$ cat src/rtl/ffo_pkg.sv
// Shared definitions for the sequential one-hot decoder: default sizes, FSM states
// and the per-level window-halving mask.
package ffo_pkg;

    localparam int N_DEF     = 32;
    localparam int LOG2N_DEF = $clog2(N_DEF);

    typedef enum logic [1:0] {
        IDLE  = 2'd0,
        LEVEL = 2'd1,
        DONE  = 2'd2
    } state_t;

    // Periodic mask selecting the left (sel=0) or right (sel=1) half of every
    // window of size N>>lvl; ANDing it with the current window narrows it.
    function automatic logic [0:N_DEF-1] half_mask(input logic [LOG2N_DEF-1:0] lvl,
                                                   input logic                 sel);
        logic [0:N_DEF-1] hm;
        int               sh;
        sh = LOG2N_DEF - 1 - int'(lvl);
        for (int i = 0; i < N_DEF; i++) begin
            hm[i] = (((i >> sh) & 1) == int'(sel));
        end
        return hm;
    endfunction

endpackage

$ cat src/rtl/ffo32_decoder_seq.sv
// Sequential inverse of a find-first-one encoder: turns (v, p) into a one-hot vector
// by halving an all-ones window once per position bit, MSB first.
module ffo32_decoder_seq
    import ffo_pkg::*;
#(
    parameter int N = N_DEF
) (
    input  logic                      clock,
    input  logic                      reset,
    input  logic                      start,
    input  logic                      v,
    input  logic [0:$clog2(N)-1]      p,
    output logic                      ready,
    output logic                      done,
    output logic [0:N-1]              b
);

    localparam int                LOG2N    = $clog2(N);
    localparam int                LVLW     = (LOG2N > 1) ? $clog2(LOG2N) : 1;
    localparam logic [LOG2N-1:0]  LVL_LAST = LOG2N'(LOG2N - 1);

    state_t             r_state;
    state_t             w_state_nxt;
    logic [0:LOG2N-1]   r_p;
    logic               r_v;
    logic [0:N-1]       r_m;
    logic [LOG2N-1:0]   r_lvl;
    logic [0:N-1]       r_b;
    logic               w_sel;
    logic               w_last;
    logic [0:N-1]       w_m_nxt;

    always_comb begin
        w_state_nxt = r_state;
        ready       = 1'b0;
        done        = 1'b0;
        w_sel       = r_p[r_lvl[LVLW-1:0]];
        w_last      = (r_lvl == LVL_LAST);
        w_m_nxt     = r_m & half_mask(r_lvl, w_sel);
        case (r_state)
            IDLE: begin
                ready = 1'b1;
                if (start) begin
                    w_state_nxt = LEVEL;
                end
            end
            LEVEL: begin
                if (w_last) begin
                    w_state_nxt = DONE;
                end
            end
            DONE: begin
                done        = 1'b1;
                w_state_nxt = IDLE;
            end
            default: begin
                w_state_nxt = IDLE;
            end
        endcase
    end

    // The level counter stops at the last level so r_p is never indexed out of range.
    always_ff @(posedge clock or posedge reset) begin
        if (reset) begin
            r_state <= IDLE;
            r_p     <= '0;
            r_v     <= 1'b0;
            r_m     <= '1;
            r_lvl   <= '0;
            r_b     <= '0;
        end else begin
            r_state <= w_state_nxt;
            case (r_state)
                IDLE: begin
                    if (start) begin
                        r_p   <= p;
                        r_v   <= v;
                        r_m   <= '1;
                        r_lvl <= '0;
                    end
                end
                LEVEL: begin
                    r_m <= w_m_nxt;
                    if (w_last) begin
                        r_b <= r_v ? w_m_nxt : '0;
                    end else begin
                        r_lvl <= r_lvl + LOG2N'(1);
                    end
                end
                default: begin
                end
            endcase
        end
    end

    assign b = r_b;

endmodule

$ cat config.mk
export PLATFORM = asap7
export DESIGN_NAME = ffo32_decoder_seq
export DESIGN_NICKNAME = d
export VERILOG_FILES = /design/src/rtl/ffo_pkg.sv /design/src/rtl/ffo32_decoder_seq.sv
export SDC_FILE = /design/constraint.sdc
export NUM_CORES = 1
export LEC_CHECK = 0
export BUFFER_PORTS_ARGS = -buffer_cell BUFx2_ASAP7_75t_R
export CORE_ASPECT_RATIO = 0.5
export CORE_MARGIN = 2
export CORE_UTILIZATION = 45
export CORNER = TC
export CTS_BUF_LIST = BUFx8_ASAP7_75t_R BUFx16f_ASAP7_75t_R
export DETAILED_ROUTE_END_ITERATION = 7
export PLACE_DENSITY = 0.73
export REMOVE_ABC_BUFFERS = 1
export SLEW_MARGIN = 20
export SYNTH_ARGS = -nofsm -noshare
export SYNTH_HDL_FRONTEND = slang
export SYNTH_SLANG_ARGS = --single-unit
$ cat constraint.sdc
# times in ps, capacitances in fF
create_clock -name clock -period 845 [get_ports clock]
set_input_delay 42.25 -clock clock [delete_from_list [all_inputs] [get_ports clock]]
set_output_delay 42.25 -clock clock [all_outputs]
set_load 0.5 [all_outputs]
## Yosys cells after proc, flatten, opt, wreduce, memory -nomap -nowiden

Index checks and enable logic that the tools add are counted.

| storage, ports and cells | value |
|---|---|
| register bits after elaboration | 77 |

| cells by class | value |
|---|---|
| add/sub/neg operators | 2 |
| shift-type cells | 32 |
| reduce and logical (&&, ||, !) cells | 7 |
| order comparisons | 1 |
| bitwise logic cells | 2 |
| muxes and demuxes | 14 |
| eq/ne operators | 38 |

Operators with widths:

| operator | count |
|---|---|
| 5-bit by 32-bit right shift with 1-bit output, first input constant | 16 |
| 4-bit by 32-bit right shift with 1-bit output, first input constant | 8 |
| 3-bit by 32-bit right shift with 1-bit output, first input constant | 4 |
| 32-bit 2-to-1 mux | 2 |
| 32-bit one-hot mux with 2 select lines | 1 |
| 1-bit by 32-bit right shift with 1-bit output, first input constant | 2 |
| 2-bit by 32-bit right shift with 1-bit output, first input constant | 2 |
| 32-bit bitwise AND | 1 |
| 1-bit == test | 32 |
| 5-bit 2-to-1 mux | 2 |
| 5-bit one-hot mux with 2 select lines | 1 |
| 2-bit AND reduction | 4 |
| 2-bit inequality test, second input constant | 3 |
| 3-bit by 5-bit subtractor with 6-bit output, first input constant | 1 |
| 5-bit by 1-bit adder with 5-bit output, second input constant | 1 |
| 5-bit by 3-bit == test with 1-bit output, second input constant | 1 |
| 4-bit >= comparator, second input constant | 1 |
| 1-bit 2-to-1 mux | 4 |
| 2-bit 2-to-1 mux | 2 |
| 3-bit inverter with 4-bit output | 1 |
| 2-bit one-hot mux with 2 select lines | 1 |
| 1-bit binary-select mux with 3-bit select | 1 |
| 3-bit AND reduction | 1 |
| 2-bit by 1-bit == test with 1-bit output, second input constant | 1 |
| 3 further kinds | 3 |

## Logic depth before layout (Yosys ltp)

Gate-level depths: netlist (run 1).

| depth | value |
|---|---|
| word-level depth | 7 |
| mapped depth | 8 |
| depth with buffers taken out | 6 |

## Worst setup path after synthesis (run 1)

No wires, ideal clock.

| timing path | value |
|---|---|
| path type | register to register |
| from | reg r_lvl[1] |
| to | reg r_b (netlist bit b[0]) |
| stages on the path, launching flop included | 8 |
| path slack | 568.5 ps |
| data required time | 818.1 ps |
| setup time | 26.9 ps |
| arrival time | 249.6 ps |
| period minus slack after synthesis | 276.5 ps |
| buffers on the path | 2 |
| cell sequence | DFFASRHQNx1 > BUFx6f > AND4x2 > NAND2x2 > OR2x6 > BUFx2 > OR4x1 > OAI21x1 |

| on the way | value |
|---|---|
| cells in the longest elaborated chain, start to end | 7 |
| elaborated cells on any way between the ends | 11 |

Ends and longest elaborated chain:

| what | line | RTL |
|---|---|---|
| start, declared | ffo32_decoder_seq.sv:27 | `logic [LOG2N-1:0] r_lvl;` |
| start signal, assigned | ffo32_decoder_seq.sv:87 | `r_lvl <= r_lvl + LOG2N'(1);` |
| branches (longest 7 deep; another with 3-bit by 5-bit subtractor with 6-bit output) | n/a |  |
| end signal, assigned | ffo32_decoder_seq.sv:85 | `r_b <= r_v ? w_m_nxt : '0;` |
| end, declared | ffo32_decoder_seq.sv:28 | `logic [0:N-1] r_b;` |

Parallel ways; which one is timed is not known. The select of a mux whose other input is x is not followed.
A chain may end at the register's enable or synchronous reset.

## Worst setup path after layout (run 1)

| timing path | value |
|---|---|
| from | reg r_state[0] |
| to | reg r_b (netlist bit b[14]) |

| on the way | value |
|---|---|
| cells in the longest elaborated chain, start to end | 2 |

Ends and longest elaborated chain:

| what | line | RTL |
|---|---|---|
| start, declared | ffo32_decoder_seq.sv:22 | `state_t r_state;` |
| start signal, assigned | ffo32_decoder_seq.sv:72 | `r_state <= w_state_nxt;` |
| 2-bit by 1-bit == test with 1-bit output | ffo32_decoder_seq.sv:73 | `case (r_state)` |
| 2-bit AND reduction (no source line) | n/a |  |

Every way passes these cells.

==> out/qor.csv, run 1 <==
metric;value;unit
vias;4281;
intPower;431;uW
initial_core_util;46.7;%
p_per_area;10500;mW/mm2
p_sw_share;42.1;%
worstSkewPairLatency;54;ps
max_freq;2.35;GHz
ff2ff_path_depth;6;
gr-total-overflow;0;
std_cell_rows;30;
max_slew_margin;48.7;%
grtUsageTotal;5.92;%
outcome;finished, final reports clean;
fin_total_pwr;745;uW
ioPinCount;43;
rrSetupSlack;419;ps
grt_pass1_vias;3732;
cts-resized-gates;0;
clkSinkCount;77;
power_frac_clock;10.7;%
leakage;46.2;nW
ir_drop;3.48;mV
whs_path_depth;3;
root_buffer;BUFx8;
hold_viol;0;
drive_gt1_share;30.7;%
layout_common_cells;77 x DFFASRHQNx1, 77 x TIEHIx1, 57 x INVx1, 42 x BUFx2, 35 x AO21x1;
synth_area_per_cell;0.151;um2
cts_hold_buf;0;
die_h;12.4;um
avgRoutedWirePerCell;2.12;um
seq_area_frac_synth;46.3;%
tritoncts;done;
via_per_inst;7.28;
synthToLayoutAreaGrowth;12.3;%
r2r-end;b[14];
ant_nets;0;
numCtsBuffers;9;
place_congestion;0.564;
grt_setup_unrepaired;no;
setup_viol;0;
r2r-start;r_state[0];
ys_types;40;
pwr-share-comb;62.1;%
seqPwrFrac;27.2;%
worstPathArrival;462;ps
first_pass_iters;4;
multi_input_area;28.5;um2
critical_path.max_fanout;22;
n_fill_cell;706;
netlist_area;63.1;um2
cts_buffer_depth;2;
die_x;20.7;um
hold_path.startpoint;p[2];
dp_hpwl;899;um
drcViolationCount;0;
post-route-period-util;50.4;%
skew;3.38;ps
syn_inst;419;
port_buffers;42;
critPathLaunchType;flop;
worstPathRequired;882;ps
antennaDiodeCount;0;
dieArea;257;um2
crit_type;reg2reg;
drv_cap;0;
path_clk_slew;17;ps
nets;532;
setup.worst_path.end_class;flop;
final_max_slew_viol_count;0;
grt_max_degree;46;
routed_wirelength;1250;um
hp-class;in2reg;
min_to;r_p[2];
layout_min_cycle_time;426;ps
ys_ff_latch;77;
drt_iter0_markers;162;
p_sw;314;uW
core-area;135;um2
postCtsSetupBuffers;0;
fin_tns_setup;0;ps
tightest_slew;164;ps
ys_warn_count;1;
seqCellArea;29.2;um2
grt_pass1_wl;1980;um
cts-htree-levels;3;
logic make-up (layout without fill, tap and decap cells):
kind of cell / after synthesis / after routing / synth area share, %
AO/OA/AOI/OAI: 122 / 122 / 22.8
AND/OR/NAND/NOR: 106 / 106 / 15.6
buffers and inverters: 87 / 120 / 8.46
flip-flops: 77 / 77 / 46.3
XOR/XNOR: 26 / 26 / 6.70
other: 1 / 77 / 0.0693
stage by stage:
stage	worst slack (ps)	hold slack [ps]	util, %	area [um2]	std cells
2_1_floorplan	455	48.1	-	63.8	468
4_1_cts	422	7.11	52.4	70.9	588
3_3_place_gp	431	55.7	50.9	68.8	572
6_report	419	7.56	52.4	70.9	588
5_1_grt	403	6.51	52.4	70.9	588
3_5_place_dp	422	56.6	50.9	68.8	572
worst max-delay path, stage by stage (launching register included):
cell and delay [ps]:
DFFASRHQNx1 83, INVx1 58, NAND2x1 58, OR2x6 58
INVx2 55, AND2x2 55, AO22x2 31
how the worst max path moves through the flow:
| stage | start | to | slack (ps) | cells past startpoint |
|---|---|---|---|---|
| 3_5_place_dp | r_state[0] | b[9] | 422 | 6 |
| 6_report | r_state[0] | b[14] | 419 | 6 |
| 4_1_cts | r_state[0] | b[9] | 422 | 6 |
| 3_3_place_gp | r_state[0] | b[24] | 431 | 6 |
| 5_1_grt | r_state[0] | b[3] | 403 | 6 |
| 2_1_floorplan | reset | r_m[0] | 455 | 1 |
Yosys cell counts:
library cell,count,area [um2]
AND2x2,24,2.10
AND2x4,1,0.146
AND2x6,1,0.175
AND3x1,19,1.66
AND4x1,3,0.306
AND4x2,1,0.117
AND5x1,1,0.117
AO211x2,1,0.233
AO21x1,35,3.06
AO221x1,6,0.875
AO22x2,5,0.729
AO31x2,1,0.233
AO32x1,14,1.63
AOI211x1,2,0.350
AOI21x1,3,0.350
AOI22x1,12,1.75
BUFx2,15,1.09
BUFx3,2,0.175
BUFx4f,3,0.350
BUFx6f,7,1.02
DFFASRHQNx1,77,29.2
INVx1,57,2.49
INVx2,2,0.117
INVx4,1,0.0875
NAND2x1,19,1.66
NAND2x2,1,0.146
NAND3x1,2,0.321
NOR2x1,7,0.612
OA211x2,8,0.933
OA21x2,16,1.63
OAI21x1,5,0.583
OAI22x1,14,2.04
OR2x2,17,1.49
OR2x6,1,0.175
OR3x1,6,0.525
OR4x1,2,0.204
OR5x1,1,0.117
TIEHIx1,1,0.0437
XNOR2x1,4,0.700
XNOR2x2,22,3.53
power by group through the flow:
stage / combinational [mW] / clock, mW / sequential [mW]
2_1_floorplan: 0.392 / 0 / 0.200
4_1_cts: 0.463 / 0.0807 / 0.203
6_report: 0.462 / 0.0797 / 0.203
3_3_place_gp: 0.460 / 0 / 0.205
5_1_grt: 0.484 / 0.0839 / 0.206
3_5_place_dp: 0.461 / 0 / 0.205
registers in the layout, summed over array words and instances (netlist names):
name     cells
b           32
r_lvl        5
r_m         32
r_p          5
r_state      2
r_v          1
per-layer routing:
metal | routed length [um] | share of wire, % | up-vias | global-route usage (%)
M1 | - | - | 1548 | -
M2 | 518 | 42 | 2415 | 15.3
M3 | 547 | 44 | 280 | 10.5
M4 | 144 | 12 | 38 | 1.81
M5 | 34 | 2.7 | 0 | 1.45
M6 | 0 | 0 | 0 | 0
M7 | 0 | 0 | - | 0
area by class of cell:
type,count,area share (%)
inverter,60,3.85
tap,60,2.47
timing repair buffer,44,4.57
clock buffer,9,2.22
sequential,77,41.2
multi-input combinational,254,40.2
tie,77,4.75
clock inverter,7,0.720
(Power assumes the default switching activity.)
==> inputs of run 2 (changes only) <==
ABC_AREA = 1   (was default)
clock period = 431 ps   (was 845 ps; I/O delays follow)
==> run 2 against run 1 <==
Power rose by 95%. Count of clock-buffer cells in the layout up 2. First-iteration DRC count shrank 42%. Via count grew 2.9%. Sequential share of layout area decreased by 2.3 points. Design area grew 5.8%. Clock skew barely moved. Maximum frequency grew 15%. Largest power group unchanged.
==> out/qor.csv, run 2 <==
metric;value;unit;change
outcome;finished, final reports clean;;unchanged
drv_cap;0;;unchanged
ys.flop_type;DFFASRHQNx1;;unchanged
post-route-period-util;85.9;%;was 50.4%
layout_common_cells;77 x DFFASRHQNx1, 77 x TIEHIx1, 68 x AO21x1, 63 x INVx1, 61 x OAI21x1;;was 77 x DFFASRHQNx1, 77 x TIEHIx1, 57 x INVx1, 42 x BUFx2, 35 x AO21x1
vias;4407;;was 4281
fin_tns_setup;0;ps;unchanged
syn_inst;458;;was 419
ioPinCount;43;;unchanged
antennaDiodeCount;0;;unchanged
first_pass_iters;4;;unchanged
grtUsageTotal;5.94;%;was 5.92%
ant_nets;0;;unchanged
synth_area_leaders;DFFASRHQNx1 45%, OAI21x1 11%, AO21x1 9.2%;;was DFFASRHQNx1 46%, XNOR2x2 5.6%, AO21x1 4.9%
cts-htree-levels;3;;unchanged
placedCellCount;625;;was 572
clkSinkCount;77;;unchanged
startpoint;r_lvl[1];;was r_state[0]
cts_buffer_depth;2;;unchanged
grt_max_degree;69;;was 46
die_x;21.0;um;was 20.7 um
grt_pass1_wl;2010;um;was 1980 um
r2r-start;r_lvl[1];;was r_state[0]
tritoncts;done;;unchanged
skew;3.38;ps;about the same
synth_area_per_cell;0.141;um2;was 0.151 um2
ir_drop;5.62;mV;was 3.48 mV
synth_top_area_share;45.1;%;was 46.3%
yosysTopAreaCell;DFFASRHQNx1;;unchanged
finalNonFillerCells;651;;was 588
postLayoutCoreUtil;54.8;%;was 52.4%
tightest_slew;167;ps;was 164 ps
drt_iter0_markers;94;;was 162
fin_area;75.0;um2;was 70.9 um2
via_per_inst;6.77;;was 7.28
worstPathRequired;464;ps;was 882 ps
n_fill_cell;727;;was 706
avgRoutedWirePerCell;1.90;um;was 2.12 um
worstPathArrival;403;ps;was 462 ps
drive_gt1_share;22.8;%;was 30.7%
numCtsBuffers;9;;unchanged
whs;5.01;ps;was 7.56 ps
std_cell_rows;30;;unchanged
synthArstFlopShare;100;%;unchanged
ys_ff_latch;77;;unchanged
cts-resized-gates;0;;unchanged
routed_wirelength;1240;um;was 1250 um
setup.worst_path.end_class;flop;;unchanged
critPathLaunchType;flop;;unchanged
synth_most_common_cell;DFFASRHQNx1;;unchanged
dpl_cell_area;71.5;um2;was 68.8 um2
crit_type;reg2reg;;unchanged
leakage;50.7;nW;was 46.2 nW
grt_setup_unrepaired;no;;unchanged
worstSkewPairLatency;54;ps;about the same
nets;595;;was 532
hp-class;in2reg;;unchanged
netlist_area;64.7;um2;was 63.1 um2
path_clk_slew;16;ps;was 17 ps
setup_viol;0;;unchanged
dp_hpwl;893;um;was 899 um
initial_core_util;47.3;%;was 46.7%
root_buffer;BUFx8;;unchanged
seq_area_frac_synth;45.1;%;was 46.3%
drcViolationCount;0;;unchanged
max_slew_margin;47.9;%;was 48.7%
port_buffers;42;;unchanged
layout_min_cycle_time;370;ps;was 426 ps
ys_warn_count;1;;unchanged
max_freq;2.70;GHz;was 2.35 GHz
hold_path.startpoint;p[3];;was p[2]
die_h;12.5;um;was 12.4 um
critical_path.max_fanout;18;;was 22
gr-total-overflow;0;;unchanged
place_congestion;0.583;;was 0.564
dieArea;262;um2;was 257 um2
grt_pass1_vias;3928;;was 3732
synthToLayoutAreaGrowth;15.8;%;was 12.3%
final_max_slew_viol_count;0;;unchanged
ys_types;29;;was 40
core-area;137;um2;was 135 um2
p_per_area;19400;mW/mm2;was 10500 mW/mm2
hold_viol;0;;unchanged
yosys-top-cells-count;77 x DFFASRHQNx1, 68 x AO21x1, 64 x INVx1;;was 77 x DFFASRHQNx1, 57 x INVx1, 35 x AO21x1
## run 2: cell count changes in the layout (fill, tap and decap cells not counted), moves of 10 or more
cell / change
NOR2x1: +13
AO32x1: -13
XNOR2x2: -20
AOI22x1: -12
AND2x2: -14
AOI21x1: +20
OAI21x1: +56
NAND2x1: +27
AO21x1: +33
BUFx3: +11
OR2x2: -17
AND3x1: -10
OAI22x1: -11
## run 2: path summary, 6_finish.rpt
path                            slack (ps)  endpoint  cells after the start
worst max-delay path                    61      b[7]                      8
worst min-delay path                     5    r_p[3]                      3
worst max register to register          61      b[7]                      8
worst min register to register          63  r_lvl[4]                      1
max in group asynchronous              321  r_lvl[0]                      6
min in group asynchronous                8      b[8]                      4
## run 2: per-stage QoR
stage / total power, mW / worst slack, ps
after floorplan: 1.14 / -100
after global placement: 1.28 / 62.1
after detailed placement: 1.29 / 64.6
after CTS: 1.46 / 66.8
after global routing: 1.51 / 47.8
final: 1.45 / 60.7
## run 2: power by group
group | total (mW) | switching, mW | internal (mW)
registers | 0.401 | 0.0736 | 0.327
logic | 0.888 | 0.537 | 0.351
clock network | 0.164 | 0.0746 | 0.0895
## run 2: layer usage
metal	part of all wire (%)	vias up	routed length [um]	GRT usage (%)
M3	45	243	553	10.6
M1	-	1645	-	-
M5	2.7	0	33	1.55
M2	43	2480	535	15.1
M4	9.4	39	117	1.79
M7	0	-	0	0
M6	0	0	0	0
## run 2: layout make-up
class	instances	area [um2]	share of cell area [%]
inverters	69	3.21	4.28
well taps	60	1.75	2.33
repair buffers	66	5.57	7.43
multi-input cells	286	29.7	39.6
tie cells	77	3.37	4.49
clock buffers	11	1.92	2.57
clock inverters	5	0.306	0.408
flip-flops and latches	77	29.2	38.9
## run 2: kinds of logic after synthesis
group	after synthesis	share of synthesized area [%]
other cells	1	0.0676
compound gates	174	28.0
buf+inv	94	9.03
xor+xnor	10	2.61
flops	77	45.1
simple gates	102	15.2
## run 2: repair_timing
| action | 4_1_cts | 5_1_grt |
|---|---|---|
| endpoints found under the hold margin | 6 | 10 |
| setup buffers | 0 | 0 |
| hold buffers | 6 | 2 |
## run 2: worst max-delay path: stages, from the launching register on
cell and delay, ps:
DFFASRHQNx1 89, BUFx3 39, AND2x4 24, NAND2x2 18
NOR2x2 46, AND3x1 44, INVx2 10, BUFx3 39
OAI21x1 24
==> inputs of run 3 (changes only) <==
GPL_TIMING_DRIVEN = 0   (was default)
==> run 3 against run 2 <==
Critical path depth unchanged. Clock power down 3%. Final cell count shrank 1.1%. Power shrank 0.82%. Worst setup slack worse by 38 ps. Design area fell by 0.49%.
==> out/qor.csv, run 3 (same netlist as run 2, synthesis figures left out) <==
metric;value;unit;change
outcome;finished, final reports clean;;unchanged
drive_gt1_share;21.7;%;was 22.8%
critical_path.max_fanout;23;;was 18
hp-class;in2reg;;unchanged
tritoncts;done;;unchanged
dp_hpwl;875;um;was 893 um
routed_wirelength;1230;um;was 1240 um
synthToLayoutAreaGrowth;15.2;%;was 15.8%
skew;3.84;ps;was 3.38 ps
gr-total-overflow;0;;unchanged
setup_viol;0;;unchanged
max_slew_margin;38.9;%;was 47.9%
grt_setup_unrepaired;no;;unchanged
vias;4369;;was 4407
hold_viol;0;;unchanged
seqCellArea;29.2;um2;unchanged
drt_iter0_markers;105;;was 94
placedCellCount;617;;was 625
clkSinkCount;77;;unchanged
initial_core_util;47.3;%;unchanged
intPower;754;uW;was 767 uW
critPathLaunchType;flop;;unchanged
via_per_inst;6.78;;was 6.77
layout_common_cells;77 x DFFASRHQNx1, 77 x TIEHIx1, 68 x AO21x1, 63 x INVx1, 61 x OAI21x1;;unchanged
nets;588;;was 595
port_buffers;42;;unchanged
grt_pass1_wl;1970;um;was 2010 um
power_frac_clock;11.0;%;was 11.3%
tightest_slew;196;ps;was 167 ps
core-area;137;um2;unchanged
ioPinCount;43;;unchanged
antennaDiodeCount;0;;unchanged
cts-htree-levels;3;;unchanged
path_clk_slew;18;ps;was 16 ps
pwr-share-comb;61.4;%;was 61.1%
leakage;50.5;nW;was 50.7 nW
avgRoutedWirePerCell;1.91;um;was 1.90 um
die_h;12.5;um;unchanged
std_cell_rows;30;;unchanged
dieArea;262;um2;unchanged
timing.final.ws_setup;22.5;ps;was 60.7 ps
ant_nets;0;;unchanged
worstPathArrival;439;ps;was 403 ps
crit_type;reg2reg;;unchanged
fin_total_pwr;1.44;mW;was 1.45 mW
place_ws;-5.63;ps;was 64.6 ps
ir_drop;5.65;mV;was 5.62 mV
finalNonFillerCells;644;;was 651
p_sw;687;uW;was 685 uW
first_pass_iters;2;;was 4
worstSkewPairLatency;55;ps;was 54 ps
grtUsageTotal;5.83;%;was 5.94%
max_freq;2.45;GHz;was 2.70 GHz
n_fill_cell;734;;was 727
grt_pass1_vias;3912;;was 3928
drv_cap;0;;unchanged
multi_input_area;29.7;um2;about the same
numCtsBuffers;9;;unchanged
worstPathRequired;462;ps;was 464 ps
final_max_slew_viol_count;0;;unchanged
grt_max_degree;36;;was 69
die_x;21.0;um;unchanged
seqPwrFrac;27.6;%;about the same
post-route-period-util;94.8;%;was 85.9%
place_congestion;0.554;;was 0.583
cts_buffer_depth;2;;unchanged
drcViolationCount;0;;unchanged
root_buffer;BUFx8;;unchanged
p_sw_share;47.7;%;was 47.2%
layout_min_cycle_time;409;ps;was 370 ps
setup.worst_path.end_class;flop;;unchanged
p_per_area;19300;mW/mm2;was 19400 mW/mm2
[run 3: changes by cell type in the layout (fill, tap and decap cells not counted), sizes merged]
cell / delta
NOR2: +1
INV: +2
BUF: -10
[run 3: power groups by stage]
stage	clock network (mW)	logic [mW]	registers [mW]
after CTS	0.160	0.887	0.397
after global placement	0	0.850	0.410
after global routing	0.167	0.933	0.404
after floorplan	0	0.737	0.400
after detailed placement	0	0.872	0.409
final	0.159	0.884	0.398
[run 3: critical path, cell delays in order (launching register included)]
cell	delay [ps]
DFFASRHQNx1	71
INVx1	21
NOR2x1	46
BUFx6f	41
INVx2	63
AND2x2	42
INVx1	42
OA21x2	40
OAI21x1	8
[run 3: layout make-up]
class,count,share of cell area (%)
clock buffers,9,2.11
multi-input cells,287,39.9
well taps,60,2.35
clock inverters,7,0.704
flip-flops and latches,77,39.1
repair buffers,58,7.02
tie cells,77,4.51
inverters,69,4.32
[run 3: final timing paths]
check                           start       to  slack, ps  cells past startpoint
setup / recovery           r_state[1]  r_m[19]         22                      8
min in group asynchronous       reset    b[22]          3                      3
hold / removal                   p[2]   r_p[2]          3                      3
hold reg to reg                  b[1]     b[1]         58                      1
setup reg to reg           r_state[1]  r_m[19]         22                      8
max in group asynchronous       reset  r_m[25]        320                      4
[run 3: metal layers]
layer	global-route usage, %	up-vias	wire [um]
M7	0	-	0
M6	0	0	0
M5	1.39	0	31
M4	2.25	34	125
M3	11.0	228	587
M2	13.8	2473	486
M1	-	1634	-
[run 3: stage by stage]
stage	instance area, um2	utilization [%]	hold slack (ps)	TNS (ps)
finish	74.6	54.5	2.53	0
global route	74.6	54.5	1.71	0
CTS	74.5	54.4	2.27	0
detailed placement	71.6	52.3	46.4	-50.0
global placement	70.2	51.3	46.2	-8690
floorplan	65.4	-	29.5	-2410
[run 3: timing repair]
action                                  in CTS  in global routing
hold buffers                                 7                  0
pin swaps                                    0                  0
endpoints found under the setup margin      10                 12
setup buffers                                3                  0
gates resized for setup                      0                  0
gates cloned                                 0                  1
endpoints found under the hold margin       27                  0
